<file path="config.mk">
export PLATFORM = asap7
export DESIGN_NAME = stopwatch_counter_chain
export DESIGN_NICKNAME = d
export VERILOG_FILES = /design/src/rtl/watch_pkg.sv /design/src/rtl/mod_n_digit.sv /design/src/rtl/stopwatch_counter_chain.sv
export SDC_FILE = /design/constraint.sdc
export NUM_CORES = 1
export LEC_CHECK = 0
export ABC_CLOCK_PERIOD_IN_PS = 300
export BUFFER_PORTS_ARGS = -buffer_cell BUFx4_ASAP7_75t_R
export CORE_MARGIN = 1.2
export CORE_UTILIZATION = 40
export CORNER = BC
export CTS_CLUSTER_DIAMETER = 10
export DETAILED_ROUTE_END_ITERATION = 8
export PLACE_DENSITY = 0.69
export SYNTH_ARGS = -nofsm -noshare
export SYNTH_HDL_FRONTEND = slang
export SYNTH_SLANG_ARGS = --single-unit
</file>
<file path="constraint.sdc">
# times in ps, capacitances in fF
create_clock -name clk -period 300 [get_ports clk]
set_input_delay 15 -clock clk [delete_from_list [all_inputs] [get_ports clk]]
set_output_delay 15 -clock clk [all_outputs]
set_load 3 [all_outputs]
</file>
<file path="src/rtl/watch_pkg.sv">
// Shared types and helpers for the stopwatch counter chain.
package watch_pkg;

  typedef enum logic [1:0] {
    STOPPED = 2'd0,
    RUNNING = 2'd1,
    EXPIRED = 2'd2
  } state_e;

  localparam int DIGIT_W = 4;

  // Extract the modulus of digit idx from a packed 4-bit-per-digit list.
  function automatic logic [DIGIT_W-1:0] modulus_of(input logic [31:0] mod_list,
                                                    input int          idx);
    return mod_list[DIGIT_W*idx +: DIGIT_W];
  endfunction

endpackage

</file>
<file path="src/rtl/mod_n_digit.sv">
// One modulo-N digit: clear, saturating parallel load, and up/down step with wrap.
module mod_n_digit
  import watch_pkg::*;
(
  input  logic               clk,
  input  logic               reset,
  input  logic               step,
  input  logic               down,
  input  logic               load,
  input  logic [DIGIT_W-1:0] load_value,
  input  logic               clear,
  input  logic [DIGIT_W-1:0] modulus,
  output logic [DIGIT_W-1:0] value,
  output logic               at_max,
  output logic               at_zero
);

  logic [DIGIT_W-1:0] value_q;
  logic [DIGIT_W-1:0] value_d;
  logic [DIGIT_W-1:0] max_value;

  assign max_value = modulus - DIGIT_W'(1);
  assign at_max    = (value_q == max_value);
  assign at_zero   = (value_q == '0);
  assign value     = value_q;

  // Next digit value: clear beats load beats step; loads above the top value saturate.
  always_comb begin
    // NOTE: default first so every path assigns value_d and no latch is inferred.
    value_d = value_q;
    if (clear) begin
      value_d = '0;
    end else if (load) begin
      value_d = (load_value > max_value) ? max_value : load_value;
    end else if (step) begin
      if (down) value_d = at_zero ? max_value : value_q - DIGIT_W'(1);
      else      value_d = at_max  ? '0        : value_q + DIGIT_W'(1);
    end
  end

  // Digit register with synchronous reset.
  always_ff @(posedge clk) begin
    // NOTE: non-blocking so every flop samples pre-edge values regardless of block order.
    if (reset) value_q <= '0;
    else       value_q <= value_d;
  end

endmodule

</file>
<file path="src/rtl/stopwatch_counter_chain.sv">
// Multi-digit stopwatch: digit cascade, run/stop/expiry FSM, lap snapshot and event pulses.
module stopwatch_counter_chain
  import watch_pkg::*;
#(
  parameter int                    DIGITS   = 6,
  parameter logic [4*DIGITS-1:0]   MOD_LIST = 24'h6A6AAA
) (
  input  logic                  clk,
  input  logic                  reset,
  input  logic                  tick,
  input  logic                  start,
  input  logic                  stop,
  input  logic                  clear,
  input  logic                  mode_down,
  input  logic                  load,
  input  logic [4*DIGITS-1:0]   load_value,
  input  logic                  lap,
  output logic [4*DIGITS-1:0]   count,
  output logic [4*DIGITS-1:0]   display,
  output logic                  running,
  output logic                  lap_active,
  output logic                  overflow,
  output logic                  done
);

  localparam int CW = DIGIT_W * DIGITS;

  state_e            state_q, state_d;
  logic [CW-1:0]     snapshot_q, snapshot_d;
  logic              lap_active_q, lap_active_d;
  logic              overflow_q, overflow_d;
  logic              done_q, done_d;

  logic [DIGITS-1:0] at_max;
  logic [DIGITS-1:0] at_zero;
  logic [DIGITS-1:0] step;
  logic              all_max, all_zero;
  logic              count_en, load_en, wrap, expire;

  assign all_max  = &at_max;
  assign all_zero = &at_zero;

  // clear suppresses counting; load is only honoured while not running.
  assign count_en = tick && (state_q == RUNNING) && !clear;
  assign load_en  = load && !clear && (state_q != RUNNING);
  assign wrap     = count_en && !mode_down && all_max;
  assign expire   = count_en &&  mode_down && all_zero;

  // Carry chain: a digit steps when every lower digit sits at its wrap point.
  always_comb begin
    logic up_acc, dn_acc;
    up_acc = 1'b1;
    dn_acc = 1'b1;
    step   = '0;
    for (int i = 0; i < DIGITS; i++) begin
      step[i] = count_en && (mode_down ? (dn_acc && !all_zero) : up_acc);
      up_acc  = up_acc && at_max[i];
      dn_acc  = dn_acc && at_zero[i];
    end
  end

  for (genvar g = 0; g < DIGITS; g++) begin : g_digit
    mod_n_digit u_digit (
      .clk        (clk),
      .reset      (reset),
      .step       (step[g]),
      .down       (mode_down),
      .load       (load_en),
      .load_value (load_value[DIGIT_W*g +: DIGIT_W]),
      .clear      (clear),
      .modulus    (modulus_of(32'(MOD_LIST), g)),
      .value      (count[DIGIT_W*g +: DIGIT_W]),
      .at_max     (at_max[g]),
      .at_zero    (at_zero[g])
    );
  end

  // Run-state transitions: clear > load > stop > start; expiry overrides a coincident stop.
  always_comb begin
    state_d = state_q;
    if (clear) begin
      state_d = STOPPED;
    end else begin
      unique case (state_q)
        STOPPED: if (!load && !stop && start) state_d = RUNNING;
        RUNNING: begin
          if (expire)    state_d = EXPIRED;
          else if (stop) state_d = STOPPED;
        end
        EXPIRED: if (load) state_d = STOPPED;
        default: state_d = STOPPED;
      endcase
    end
  end

  // Lap toggle, snapshot capture of the pre-tick count, and one-cycle event pulses.
  always_comb begin
    lap_active_d = lap_active_q;
    snapshot_d   = snapshot_q;
    overflow_d   = wrap;
    done_d       = expire;
    if (clear) begin
      lap_active_d = 1'b0;
    end else if (lap) begin
      if (lap_active_q) begin
        lap_active_d = 1'b0;
      end else if (state_q == RUNNING) begin
        lap_active_d = 1'b1;
        snapshot_d   = count;
      end
    end
  end

  // Control registers.
  always_ff @(posedge clk) begin
    if (reset) begin
      state_q      <= STOPPED;
      snapshot_q   <= '0;
      lap_active_q <= 1'b0;
      overflow_q   <= 1'b0;
      done_q       <= 1'b0;
    end else begin
      state_q      <= state_d;
      snapshot_q   <= snapshot_d;
      lap_active_q <= lap_active_d;
      overflow_q   <= overflow_d;
      done_q       <= done_d;
    end
  end

  assign display    = lap_active_q ? snapshot_q : count;
  assign running    = (state_q == RUNNING);
  assign lap_active = lap_active_q;
  assign overflow   = overflow_q;
  assign done       = done_q;

endmodule

</file>
Word-level counts from Yosys, hierarchy flattened
Cells that the tools add are included.
{"block": "totals", "ff_bits": 53, "inputBits": 33, "out_inout_bits": 52, "wordCells": 145}
{"block": "classes", "n_addsub": 12, "n_lt_le_gt_ge": 6, "eq_ne": 12, "mux": 50, "n_bitwise": 2, "n_reduce_logical": 52}
{"operator": "4-bit two-way mux", "n": 36}
{"operator": "1-bit logical AND", "n": 29}
{"operator": "4-bit by 1-bit adder with 4-bit output (second input constant)", "n": 6}
{"operator": "4-bit zero test", "n": 6}
{"operator": "24-bit two-way mux", "n": 1}
{"operator": "4-bit by 1-bit subtractor with 4-bit output (second input constant)", "n": 6}
{"operator": "4-bit == test (second input constant)", "n": 4}
{"operator": "4-bit greater-than comparator (second input constant)", "n": 4}
{"operator": "6-bit AND reduction", "n": 2}
{"operator": "2-bit nonzero test", "n": 6}
{"operator": "4-bit by 3-bit == test with 1-bit output (second input constant)", "n": 2}
{"operator": "4-bit by 3-bit greater-than comparator with 1-bit output (second input constant)", "n": 2}
{"operator": "1-bit two-way mux", "n": 8}
{"operator": "2-bit two-way mux", "n": 4}
{"operator": "2-bit one-hot mux with 3 select lines", "n": 1}
{"operator": "1-bit zero test", "n": 5}
{"operator": "2-bit != test (second input constant)", "n": 2}
{"operator": "4-bit AND reduction", "n": 1}
{"operator": "3-bit by 2-bit != test with 1-bit output (second input constant)", "n": 1}
{"operator": "3-bit AND reduction", "n": 1}
{"operator": "2-bit by 1-bit == test with 1-bit output (second input constant)", "n": 1}
{"operator": "2-bit == test (second input constant)", "n": 1}
{"operator": "2-bit zero test", "n": 1}
{"operator": "2-bit by 1-bit != test with 1-bit output (second input constant)", "n": 1}
{"operator": "other kinds (2)", "n": 3}

Logic depth before layout (Yosys ltp)
Gate-level depths: netlist of run 1.
{"block": "depth", "word_depth": 10, "ltp_mapped": 8, "depth_no_buf": 6}

By module
Synthesis of run 1 repeated with hierarchy kept, for this count alone.
{"block": "hier_totals", "cells_unflattened": 770, "area_unflattened_um2": 85.439}
{"mod": "mod_n_digit", "instances": 6, "cells_each": 97, "area_each_um2": 10.366, "seq_area_each_um2": 1.166}
{"mod": "stopwatch_counter_chain", "instances": 1, "cells_each": 188, "area_each_um2": 23.241, "seq_area_each_um2": 8.456}

Least setup slack after synthesis of run 1
No wires, ideal clock.
{"block": "synth_timing", "kind": "register -> register", "start": "reg g_digit[0].u_digit.value_q[2]", "end": "reg g_digit[2].u_digit.value_q[1]", "setup_time_ps": 15.2, "t_arrival_ps": 199.4, "t_required_ps": 284.8, "path_slack_ps": 85.4, "stages_incl_launch_ff": 8, "path_buffers": 1, "synth_period_minus_slack_ps": 214.6, "cell_sequence": "DFFHQNx1 > BUFx6f > AND4x2 > AND4x1 > NAND3x1 > AOI211x1 > AO221x1 > AND3x2"}
{"block": "synth_via", "elab_chain_cells": 7, "word_cells_on_any_way": 10, "cone_classes": "eq/ne (1); mux (1); reduce/logical (8)"}
{"element": "start: declaration", "line_no": "mod_n_digit.sv:18", "text": "logic [DIGIT_W-1:0] value_q;"}
{"element": "start signal: assignment", "line_no": "mod_n_digit.sv:45", "text": "else value_q <= value_d;"}
{"element": "4-bit zero test", "line_no": "mod_n_digit.sv:24", "text": "assign at_zero = (value_q == '0);"}
{"element": "6-bit AND reduction", "line_no": "stopwatch_counter_chain.sv:41", "text": "assign all_zero = &at_zero;"}
{"element": "1-bit zero test", "line_no": "stopwatch_counter_chain.sv:56", "text": "step[i] = count_en && (mode_down ? (dn_acc && !all_zero) : up_acc);"}
{"element": "1-bit logical AND", "line_no": "stopwatch_counter_chain.sv:56"}
{"element": "1-bit two-way mux *", "line_no": "stopwatch_counter_chain.sv:56"}
{"element": "1-bit logical AND *", "line_no": "stopwatch_counter_chain.sv:56"}
{"element": "2-bit nonzero test (no line) *"}
{"element": "end signal: assignment", "line_no": "mod_n_digit.sv:45"}
{"element": "end: declaration", "line_no": "mod_n_digit.sv:18"}
Every way passes the cells marked *; elsewhere a longest branch is shown, timed or not.
A chain may end at the register's enable or synchronous reset.

Final worst setup path of run 1
{"block": "layout_timing", "start": "reg lap_active_q (netlist: lap_active)", "end": "out display[13]"}
{"block": "layout_via", "elab_chain_cells": 1}
{"element": "start: declaration", "line_no": "stopwatch_counter_chain.sv:30", "text": "logic lap_active_q, lap_active_d;"}
{"element": "start signal: assignment", "line_no": "stopwatch_counter_chain.sv:125", "text": "lap_active_q <= lap_active_d;"}
{"element": "24-bit two-way mux", "line_no": "stopwatch_counter_chain.sv:131", "text": "assign display = lap_active_q ? snapshot_q : count;"}
{"element": "end: declaration", "line_no": "stopwatch_counter_chain.sv:19", "text": "output logic [4*DIGITS-1:0] display,"}
Every way passes these cells.

==> reports/results.txt, run 1 <==
Run status - finished clean
Worst clock skew - 5.388 ps
DP Worst Slack - 60.95 ps
#FFs+latches synth - 53
Post-synthesis cell count - 502
Maximum clock path buffer count - 2
Cts hold-fix bufs - 6
Commonest non-fill, non-tap cells in the layout - 89 x BUFx4, 66 x NAND2x1, 53 x DFFHQNx1, 47 x OA211x2, 43 x OA21x2
Minimum clock period - 241.1 ps
Vias per inst - 7.566
GRT overflow - 0
Relative slew slack - 59.46%
Setup TNS - 0 ps
I/O Pins - 85
Final setup vio count - 0
Core Rows - 44
Gr usage total - 7.752%
Mean post-synth cell area - 0.1183 sq um
Flop-to-flop setup slack - 60 ps
Antenna Violating Nets Remaining - 0
Fin util - 48.08%
Crit path required time - 285 ps
Clock Pin Slew Worst Setup and Hold Paths - 24 ps
Hold Vio Cnt, Final - 0
Worst Path Arrival - 226 ps
Hold crit path type - in2reg
Asr flop ratio synth - 0%
Critical path, cell by cell - INVx1 -> BUFx3 -> NAND2x1 -> OA21x2 -> BUFx4
Post-synthesis sequential area ratio - 26.02%
Net count after synthesis - 535
Gates resized, CTS repair - 0
Worst Setup End Kind - output port
Yosys cell types - 45
Number of CTS-inserted buffers - 5
Total power - 0.0006447 W
Clk sink count - 53
RR Startpoint - g_digit[0].u_digit.value[0]
Clock latency on the worst-skew pair - 48 ps
Critical Path Start Type - flip-flop
Post-synthesis cell area - 59.40 sq um
Setup WS post-layout - 58.89 ps
Hold path depth - 3
WL per Instance - 2.103 um
Largest net degree at the start of global routing - 51
Post-route cell area - 69.09 sq um
FILL cells - 779
Max incr delay on CP - 42 ps
Share of layout cells above drive strength 1 - 43.24%
Global-route wire length before repair - 2172 um
Power per cell area - 9331 nW/um^2
Reg2Reg Depth - 6
Diode count - 0
Reg2reg end - g_digit[2].u_digit.value[3]
Maximum vdd drop - 3.577 mV
Slowest stage cell, crit path - BUFx3
Iteration-0 DRC count of the detailed router - 155
Layout net count - 594
First drt pass iteration count - 5
Die area - 212.7 sq um
Maxcap violations - 0
Clock Root Buffer - BUFx4
Die X - 14.59 um
CP Max Fanout - 50
Placed instance area - 67.48 sq um
H-tree Lvls - 2
Final wirelength - 1367 um
Syn. warnings - 1
Max Clk Rate - 4147 MHz
Hold endpoint - g_digit[2].u_digit.value[1]
Worst-margin pin slew - 129.7 ps
Crit Path Class - reg2out
M3 wire length - 674 um
Routed vias - 4918
Vias in the first global route - 4395
RSZ-0062 raised after global routing - false
Core ar. - 143.7 sq um
Primary FF master, synth - DFFHQNx1
Synthesis-to-layout area growth - 16.32%
Wl on M2 - 540 um
Starting Density - 41.34%
P_leak - 47.26 nW
Hold wc startpoint - load_value[9]
M4 wire len - 106 um
CTS tree - done
Routability cong. - 0.5510
Post-CTS Setup Bufs - 0
# DRC - 0
Post-DP HPWL - 1003 um
IO Port Bufs - 84
Die height - 14.59 um
Max-slew violations - 0
Period utilization - 80.37%
Commonest non-fill, non-tap cell in the layout - BUFx4
==> worst max-delay path, delay by kind of cell, from the launching register on <==
family,cells,cell delay (ps)
and+or+nand+nor,1,26
buffers and inverters,3,71
DFF,1,42
AOI/OAI and AO/OA,1,19
==> how the worst max path moves through the flow <==
| stage | start | end | slack, ps |
|---|---|---|---|
| finish | lap_active | display[13] | 59 |
| global route | lap_active | display[13] | 50 |
| CTS | g_digit[0].u_digit.value[0] | g_digit[2].u_digit.value[3] | 63 |
| detailed placement | g_digit[0].u_digit.value[0] | g_digit[2].u_digit.value[1] | 61 |
| global placement | g_digit[0].u_digit.value[0] | g_digit[2].u_digit.value[1] | 64 |
| floorplan | g_digit[0].u_digit.value[2] | g_digit[2].u_digit.value[1] | 85 |
==> sequential cells by signal, summed over array words and instances (netlist names) <==
name                   flops
state_q                    2
done                       1
lap_active                 1
snapshot_q                24
overflow                   1
g_digit.u_digit.value     24
==> synth_stat cells (2+ instances only) <==
cell	instances	area, sq um
AND2x2	12	1.050
AND3x1	16	1.400
AND4x1	21	2.143
AND4x2	4	0.4666
AND5x1	2	0.2333
AO211x2	2	0.4666
AO21x1	24	2.100
AO221x1	5	0.7290
AO32x1	6	0.6998
AOI211x1	9	1.575
AOI21x1	6	0.6998
BUFx2	32	2.333
BUFx3	10	0.8748
BUFx6f	3	0.4374
DFFHQNx1	53	15.45
INVx1	41	1.793
INVx2	8	0.4666
NAND2x1	66	5.774
NAND3x1	3	0.4811
NOR2x1	13	1.137
OA211x2	47	5.482
OA21x2	43	4.389
OAI21x1	10	1.166
OR2x2	2	0.1750
OR3x1	28	2.449
OR4x1	10	1.021
OR5x1	2	0.2333
XNOR2x2	6	0.9623
XOR2x2	2	0.3208
==> final cells by class <==
type	instances	area, sq um	share of cell area, %
sequential	53	15.45	22.37
multi-input combinational	354	37.92	54.89
inverter	49	2.260	3.271
tap	88	2.566	3.714
clock buffer	6	0.9477	1.372
clock inverter	2	0.2333	0.3376
timing repair buffer	98	9.710	14.05
==> per-stage QoR <==
stage / hold WS, ps / cells
finish: 0.4981 / 650
CTS: 0.5514 / 650
floorplan: 22.45 / 502
detailed placement: 39.48 / 636
global placement: 39.69 / 636
global route: 0.4822 / 650
==> per-layer routing <==
| metal | track usage [%] | part of all wire (%) | vias to the layer above |
|---|---|---|---|
| M1 | - | - | 1916 |
| M2 | 17.96 | 40 | 2665 |
| M3 | 15.68 | 49 | 286 |
| M4 | 1.844 | 7.8 | 51 |
| M5 | 2.002 | 3.4 | 0 |
| M6 | 0 | 0 | 0 |
| M7 | 0 | 0 | - |
==> kinds of logic (layout without fill, tap and decap cells) <==
| logic type | count (synthesis) | count (layout) | share of synthesized area, % |
|---|---|---|---|
| AND/OR/NAND/NOR | 186 | 186 | 30.14 |
| AO/OA/AOI/OAI | 160 | 160 | 31.54 |
| buffers and inverters | 95 | 155 | 10.14 |
| flip-flops | 53 | 53 | 26.02 |
| XOR/XNOR | 8 | 8 | 2.160 |
==> where the power goes <==
group	switching, W	internal (W)
registers	0.0000105	0.000271
clock network	0.000100	0.0000913
logic	0.0000818	0.0000899
Power figures use the tool's default switching activity.
==> inputs of run 2 (changes only) <==
--- a/config.mk
+++ b/config.mk
@@ -5,14 +5,15 @@
 export SDC_FILE = /design/constraint.sdc
 export NUM_CORES = 1
 export LEC_CHECK = 0
-export ABC_CLOCK_PERIOD_IN_PS = 300
+export ABC_AREA = 1
+export ABC_CLOCK_PERIOD_IN_PS = 210
 export BUFFER_PORTS_ARGS = -buffer_cell BUFx4_ASAP7_75t_R
 export CORE_MARGIN = 1.2
 export CORE_UTILIZATION = 40
 export CORNER = BC
 export CTS_CLUSTER_DIAMETER = 10
 export DETAILED_ROUTE_END_ITERATION = 8
-export PLACE_DENSITY = 0.69
+export PLACE_DENSITY = 0.71
 export SYNTH_ARGS = -nofsm -noshare
 export SYNTH_HDL_FRONTEND = slang
 export SYNTH_SLANG_ARGS = --single-unit
==> constraint.sdc (replaced) <==
# times in ps, capacitances in fF
create_clock -name clk -period 210 [get_ports clk]
set_input_delay 10.5 -clock clk [delete_from_list [all_inputs] [get_ports clk]]
set_output_delay 10.5 -clock clk [all_outputs]
set_load 3 [all_outputs]
==> reports/results.txt, run 2 <==
# DRC - 0 (unchanged)
Vias in the first global route - 4813 (was 4395)
Iteration-0 DRC count of the detailed router - 66 (was 155)
Worst Path Arrival - 241 ps (was 226 ps)
CP Max Fanout - 5 (was 50)
Crit Path Class - reg2reg (was reg2out)
Commonest non-fill, non-tap cells in the layout - 89 x BUFx4, 76 x INVx1, 69 x NOR2x1, 66 x NAND2x1, 51 x DFFHQNx1 (was 89 x BUFx4, 66 x NAND2x1, 53 x DFFHQNx1, 47 x OA211x2, 43 x OA21x2)
Placed instance area - 76.89 sq um (was 67.48 sq um)
Cell with the most instances after synthesis - INVx1 (was NAND2x1)
Max-slew violations - 0 (unchanged)
Internal power - 0.0005914 W (was 0.0004523 W)
M4 wire len - 89 um (was 106 um)
Mean post-synth cell area - 0.1144 sq um (was 0.1183 sq um)
Clock latency on the worst-skew pair - 46 ps (was 48 ps)
Clock Pin Slew Worst Setup and Hold Paths - 22 ps (was 24 ps)
Post-DP HPWL - 1085 um (was 1003 um)
FILL cells - 832 (was 779)
First drt pass iteration count - 4 (was 5)
Maxcap violations - 0 (unchanged)
Final wirelength - 1361 um (was 1367 um)
Sequential Power Share - 44.9% (was 43.7%)
GRT overflow - 0 (unchanged)
Wl on M2 - 562 um (was 540 um)
Synthesis-to-layout area growth - 22.07% (was 16.32%)
Crit path required time - 247 ps (was 285 ps)
Largest net degree at the start of global routing - 49 (was 51)
Worst clock skew - 3.209 ps (was 5.388 ps)
Post-synthesis cell area - 65.09 sq um (was 59.40 sq um)
Asr flop ratio synth - 0% (unchanged)
Multi-input logic area - 42.25 sq um (was 37.92 sq um)
Antenna Violating Nets Remaining - 0 (unchanged)
H-tree Lvls - 2 (unchanged)
Share of the synthesized area in the top cell type - 23.75% (was 26.02%)
Core Rows - 46 (was 44)
Gr usage total - 7.411% (was 7.752%)
Global-route wire length before repair - 2248 um (was 2172 um)
CTS tree - done (unchanged)
#FFs+latches synth - 53 (unchanged)
Die area - 229.7 sq um (was 212.7 sq um)
M3 wire length - 656 um (was 674 um)
Maximum vdd drop - 4.139 mV (was 3.577 mV)
Hold crit path type - in2reg (unchanged)
Number of CTS-inserted buffers - 5 (unchanged)
Critical Path Start Type - flip-flop (unchanged)
Power per cell area - 11080 nW/um^2 (was 9331 nW/um^2)
Core ar. - 157.6 sq um (was 143.7 sq um)
Clock power frac - 23.2% (was 29.7%)
Sw Pwr - 0.0002889 W (was 0.0001924 W)
Net Sw Frac - 32.82% (was 29.84%)
Setup TNS - 0 ps (unchanged)
Hold Vio Cnt, Final - 0 (unchanged)
I/O Pins - 85 (unchanged)
Final setup vio count - 0 (unchanged)
Minimum clock period - 203.9 ps
Setup WS post-layout - 6.116 ps (was 58.89 ps)
Yosys cell types - 38 (was 45)
Ranking of synthesized cells by area - DFFHQNx1 24%, NOR2x1 9.3%, NAND2x1 8.9% (was DFFHQNx1 26%, NAND2x1 9.7%, OA211x2 9.2%)
Worst hold slack - 1.260 ps (was 0.4981 ps)
IO Port Bufs - 84 (unchanged)
Post-route cell area - 79.45 sq um (was 69.09 sq um)
DR top layer - M5 (unchanged)
Relative slew slack - 63.64% (was 59.46%)
Routed vias - 4971 (was 4918)
Die X - 15.16 um (was 14.59 um)
Net count after synthesis - 602 (was 535)
Worst-margin pin slew - 116.3 ps (was 129.7 ps)
Clock Root Buffer - BUFx4 (unchanged)
Worst Setup End Kind - flip-flop (was output port)
Max Clk Rate - 4905 MHz
Cell taking the most area after synthesis - DFFHQNx1 (unchanged)
Sequential cell area - 15.48 sq um (was 15.45 sq um)
Starting Density - 41.29% (was 41.34%)
Commonest cells post-synth - 76 x INVx1, 69 x NOR2x1, 66 x NAND2x1, 53 x DFFHQNx1, 46 x AO21x1 (was 66 x NAND2x1, 53 x DFFHQNx1, 47 x OA211x2, 43 x OA21x2, 41 x INVx1)
Total power - 0.0008803 W (was 0.0006447 W)
P_leak - 55.54 nW (was 47.26 nW)
Maximum clock path buffer count - 2 (unchanged)
WL per Instance - 1.747 um (was 2.103 um)
Routability cong. - 0.5769 (was 0.5510)
Run status - finished clean (unchanged)
Diode count - 0 (unchanged)
Die height - 15.16 um (was 14.59 um)
Clk sink count - 53 (unchanged)
Primary FF master, synth - DFFHQNx1 (unchanged)
Post-synthesis sequential area ratio - 23.75% (was 26.02%)
Commonest non-fill, non-tap cell in the layout - BUFx4 (unchanged)
Logic gate share of total power - 32.0% (was 26.6%)
DP Worst Slack - -3.242 ps (was 60.95 ps)
Post-synthesis cell count - 569 (was 502)
Vias per inst - 6.381 (was 7.566)
Period utilization - 97.09%
Share of layout cells above drive strength 1 - 39.01% (was 43.24%)
Layout net count - 719 (was 594)
Syn. warnings - 1 (unchanged)
==> run 2: power groups by stage <==
stage	Combinational, W	Sequential (W)	Clock (W)
2_1_floorplan	0.000207	0.000410	0
3_3_place_gp	0.000269	0.000410	0
3_5_place_dp	0.000271	0.000411	0
4_1_cts	0.000278	0.000395	0.000206
5_1_grt	0.000293	0.000395	0.000216
6_report	0.000281	0.000395	0.000204
==> run 2: cell families (layout without fill, tap and decap cells) <==
family | count (synthesis) | in the layout | share of synthesized area, %
simple gates | 220 | 220 | 34.74
compound gates | 161 | 161 | 27.22
flops | 53 | 53 | 23.75
xor+xnor | 12 | 12 | 2.957
buf+inv | 123 | 241 | 11.34
==> run 2: worst paths after layout <==
path / endpoint / startpoint / cells after the start / slack (ps)
worst min-delay path: g_digit[1].u_digit.value[2] / load_value[6] / 5 / 1
worst max register to register: g_digit[5].u_digit.value[0] / g_digit[0].u_digit.value[2] / 9 / 6
worst max-delay path: g_digit[5].u_digit.value[0] / g_digit[0].u_digit.value[2] / 9 / 6
worst min register to register: g_digit[3].u_digit.value[3] / g_digit[3].u_digit.value[3] / 2 / 51
==> run 2: metrics by stage <==
stage | instances | utilization [%]
2_1_floorplan | 569 | -
3_3_place_gp | 750 | 48.79
3_5_place_dp | 750 | 48.79
4_1_cts | 772 | 49.94
5_1_grt | 779 | 50.41
6_report | 779 | 50.41
==> run 2: worst max-delay path: stages, from the launching register on <==
cell	delay (ps)
DFFHQNx1	51
BUFx6f	21
NAND2x2	14
INVx1	13
NAND3x1	13
NOR3x1	14
NAND3x1	14
OAI21x1	22
AND2x2	23
NOR2x1	7
==> run 2: layer usage <==
layer	GRT usage (%)	vias to the layer above
M2	17.20	2679
M5	2.382	0
M3	14.56	187
M7	0	-
M6	0	0
M1	-	2061
M4	1.856	44
==> run 2: timing repair <==
item,CTS,global route
resized for setup,3,3
endpoints found under the setup margin,24,18
setup buffers,0,7
pin swaps,0,2
endpoints found under the hold margin,12,0
hold buffers,14,0
==> run 2: layout make-up <==
cell class / instances / share of cell area (%)
clock inverter: 1 / 0.09176
tap: 92 / 3.377
clock buffer: 7 / 0.8809
timing repair buffer: 145 / 17.84
inverter: 88 / 5.139
sequential: 53 / 19.49
multi-input combinational: 393 / 53.18
==> inputs of run 3 (changes only) <==
==> constraint.sdc (replaced) <==
# times in ps, capacitances in fF
create_clock -name clk -period 210 [get_ports clk]
set_input_delay 10.5 -clock clk [delete_from_list [all_inputs] [get_ports clk]]
set_output_delay 10.5 -clock clk [all_outputs]
set_load 5 [all_outputs]
==> reports/results.txt, run 3 (synthesis results as in run 2) <==
Run status - finished clean (unchanged)
CP Max Fanout - 48 (was 5)
Clock latency on the worst-skew pair - 45 ps (was 46 ps)
Clock power frac - 25.6% (was 23.2%)
Commonest non-fill, non-tap cells in the layout - 89 x BUFx4, 76 x INVx1, 69 x NOR2x1, 66 x NAND2x1, 51 x DFFHQNx1 (unchanged)
Layout net count - 721 (was 719)
First drt pass iteration count - 3 (was 4)
Commonest non-fill, non-tap cell in the layout - BUFx4 (unchanged)
FILL cells - 851 (was 832)
IO Port Bufs - 84 (unchanged)
Largest net degree at the start of global routing - 49 (unchanged)
Global-route wire length before repair - 2249 um (was 2248 um)
Hold crit path type - in2reg (unchanged)
H-tree Lvls - 2 (unchanged)
Maximum clock path buffer count - 2 (unchanged)
Core ar. - 157.6 sq um (unchanged)
Die X - 15.16 um (unchanged)
Worst-margin pin slew - 119.4 ps (was 116.3 ps)
Post-DP HPWL - 1095 um (was 1085 um)
Sequential cell area - 15.48 sq um (unchanged)
Routability cong. - 0.5788 (was 0.5769)
Maximum vdd drop - 3.762 mV (was 4.139 mV)
Routed vias - 5030 (was 4971)
Final setup vio count - 0 (unchanged)
Logic gate share of total power - 31.6% (was 32.0%)
WL per Instance - 1.778 um (was 1.747 um)
I/O Pins - 85 (unchanged)
Reg2Reg Depth - 9 (unchanged)
GRT overflow - 0 (unchanged)
Max-slew violations - 0 (unchanged)
Minimum clock period - 206.8 ps (was 203.9 ps)
Setup WS post-layout - 3.209 ps (was 6.116 ps)
Vias in the first global route - 4774 (was 4813)
Crit path required time - 200 ps (was 247 ps)
# DRC - 0 (unchanged)
Multi-input logic area - 42.25 sq um (unchanged)
Synthesis-to-layout area growth - 22.78% (was 22.07%)
Setup TNS - 0 ps (unchanged)
Critical Path Start Type - flip-flop (unchanged)
Hold Vio Cnt, Final - 0 (unchanged)
Final wirelength - 1389 um (was 1361 um)
Crit Path Class - reg2out (was reg2reg)
Starting Density - 41.29% (unchanged)
Number of CTS-inserted buffers - 5 (unchanged)
Maxcap violations - 0 (unchanged)
Clock Root Buffer - BUFx4 (unchanged)
P_leak - 56.06 nW (was 55.54 nW)
Die height - 15.16 um (unchanged)
Power per cell area - 11570 nW/um^2 (was 11080 nW/um^2)
DP Worst Slack - -4.928 ps (was -3.242 ps)
Gr usage total - 7.429% (was 7.411%)
Die area - 229.7 sq um (unchanged)
Share of layout cells above drive strength 1 - 39.19% (was 39.01%)
Iteration-0 DRC count of the detailed router - 70 (was 66)
RSZ-0062 raised after global routing - false
Worst clock skew - 3.448 ps (was 3.209 ps)
Clock Pin Slew Worst Setup and Hold Paths - 22 ps (about the same)
Antenna Violating Nets Remaining - 0 (unchanged)
Hold path depth - 5 (unchanged)
Vias per inst - 6.440 (was 6.381)
Relative slew slack - 62.68% (was 63.64%)
Worst Setup End Kind - output port (was flip-flop)
Net Sw Frac - 32.02% (was 32.82%)
Core Rows - 46 (unchanged)
Worst Path Arrival - 196 ps (was 241 ps)
Max Clk Rate - 4836 MHz (was 4905 MHz)
Sequential Power Share - 42.7% (was 44.9%)
CTS tree - done (unchanged)
Period utilization - 98.47% (was 97.09%)
Diode count - 0 (unchanged)
Sw Pwr - 0.0002959 W (was 0.0002889 W)
Internal power - 0.0006282 W (was 0.0005914 W)
Clk sink count - 53 (unchanged)
[run 3: cell count changes in the layout (fill, tap and decap cells not counted), sizes merged]
cell | previous run | this run
INV | 89 | 88
BUF | 152 | 155
[run 3: final timing paths]
check / from / end / slack, ps
worst min-delay path: load_value[5] / g_digit[1].u_digit.value[1] / 1
worst max-delay path: lap_active / display[4] / 3
worst max register to register: g_digit[5].u_digit.value[2] / g_digit[3].u_digit.value[0] / 7
worst min register to register: g_digit[3].u_digit.value[3] / g_digit[3].u_digit.value[3] / 50
[run 3: per-stage QoR]
stage	utilization, %	hold slack [ps]	instance area, sq um	cells	power (W)
detailed placement	48.88	40.27	77.04	751	0.0006907
finish	50.70	1.374	79.91	781	0.0009242
global route	50.70	0.02410	79.91	781	0.0009526
floorplan	-	22.10	65.09	569	0.0006247
global placement	48.88	40.41	77.04	751	0.0006881
CTS	50.06	0.06494	78.91	771	0.0009235
[run 3: power groups by stage]
stage	registers, W	clock network, W	logic, W
after floorplan	0.000410	0	0.000215
after global placement	0.000411	0	0.000278
after detailed placement	0.000411	0	0.000280
after CTS	0.000395	0.000243	0.000285
after global routing	0.000396	0.000253	0.000304
final	0.000395	0.000237	0.000292
[run 3: per-layer routing]
layer / part of all wire [%] / GRT usage, % / routed length [um] / up-vias
M2: 41 / 17.06 / 565 / 2692
M6: 0 / 0 / 0 / 0
M5: 3.0 / 1.934 / 42 / 0
M7: 0 / 0 / 0 / -
M3: 49 / 14.88 / 676 / 227
M4: 7.6 / 2.131 / 106 / 46
M1: - / - / - / 2065
[run 3: what timing repair did]
| item | 4_1_cts | 5_1_grt |
|---|---|---|
| setup buffers | 0 | 10 |
| hold buffers | 12 | 0 |
| pin swaps | 0 | 2 |
| setup endpoints to repair | 1 | 15 |
| endpoints found under the hold margin | 10 | 0 |
| resized for setup | 1 | 1 |
[run 3: area by class of cell]
| type | count | share of cell area [%] |
|---|---|---|
| multi-input cells | 393 | 52.87 |
| inverters | 88 | 5.109 |
| clock buffers | 8 | 1.222 |
| well taps | 92 | 3.357 |
| repair buffers | 147 | 18.06 |
| flip-flops and latches | 53 | 19.38 |
[run 3: worst max-delay path, stage by stage, from the launching register on]
cell and delay, ps:
DFFHQNx1 44, BUFx6f 27, NOR2x1 18, AO21x1 18, BUFx4 22
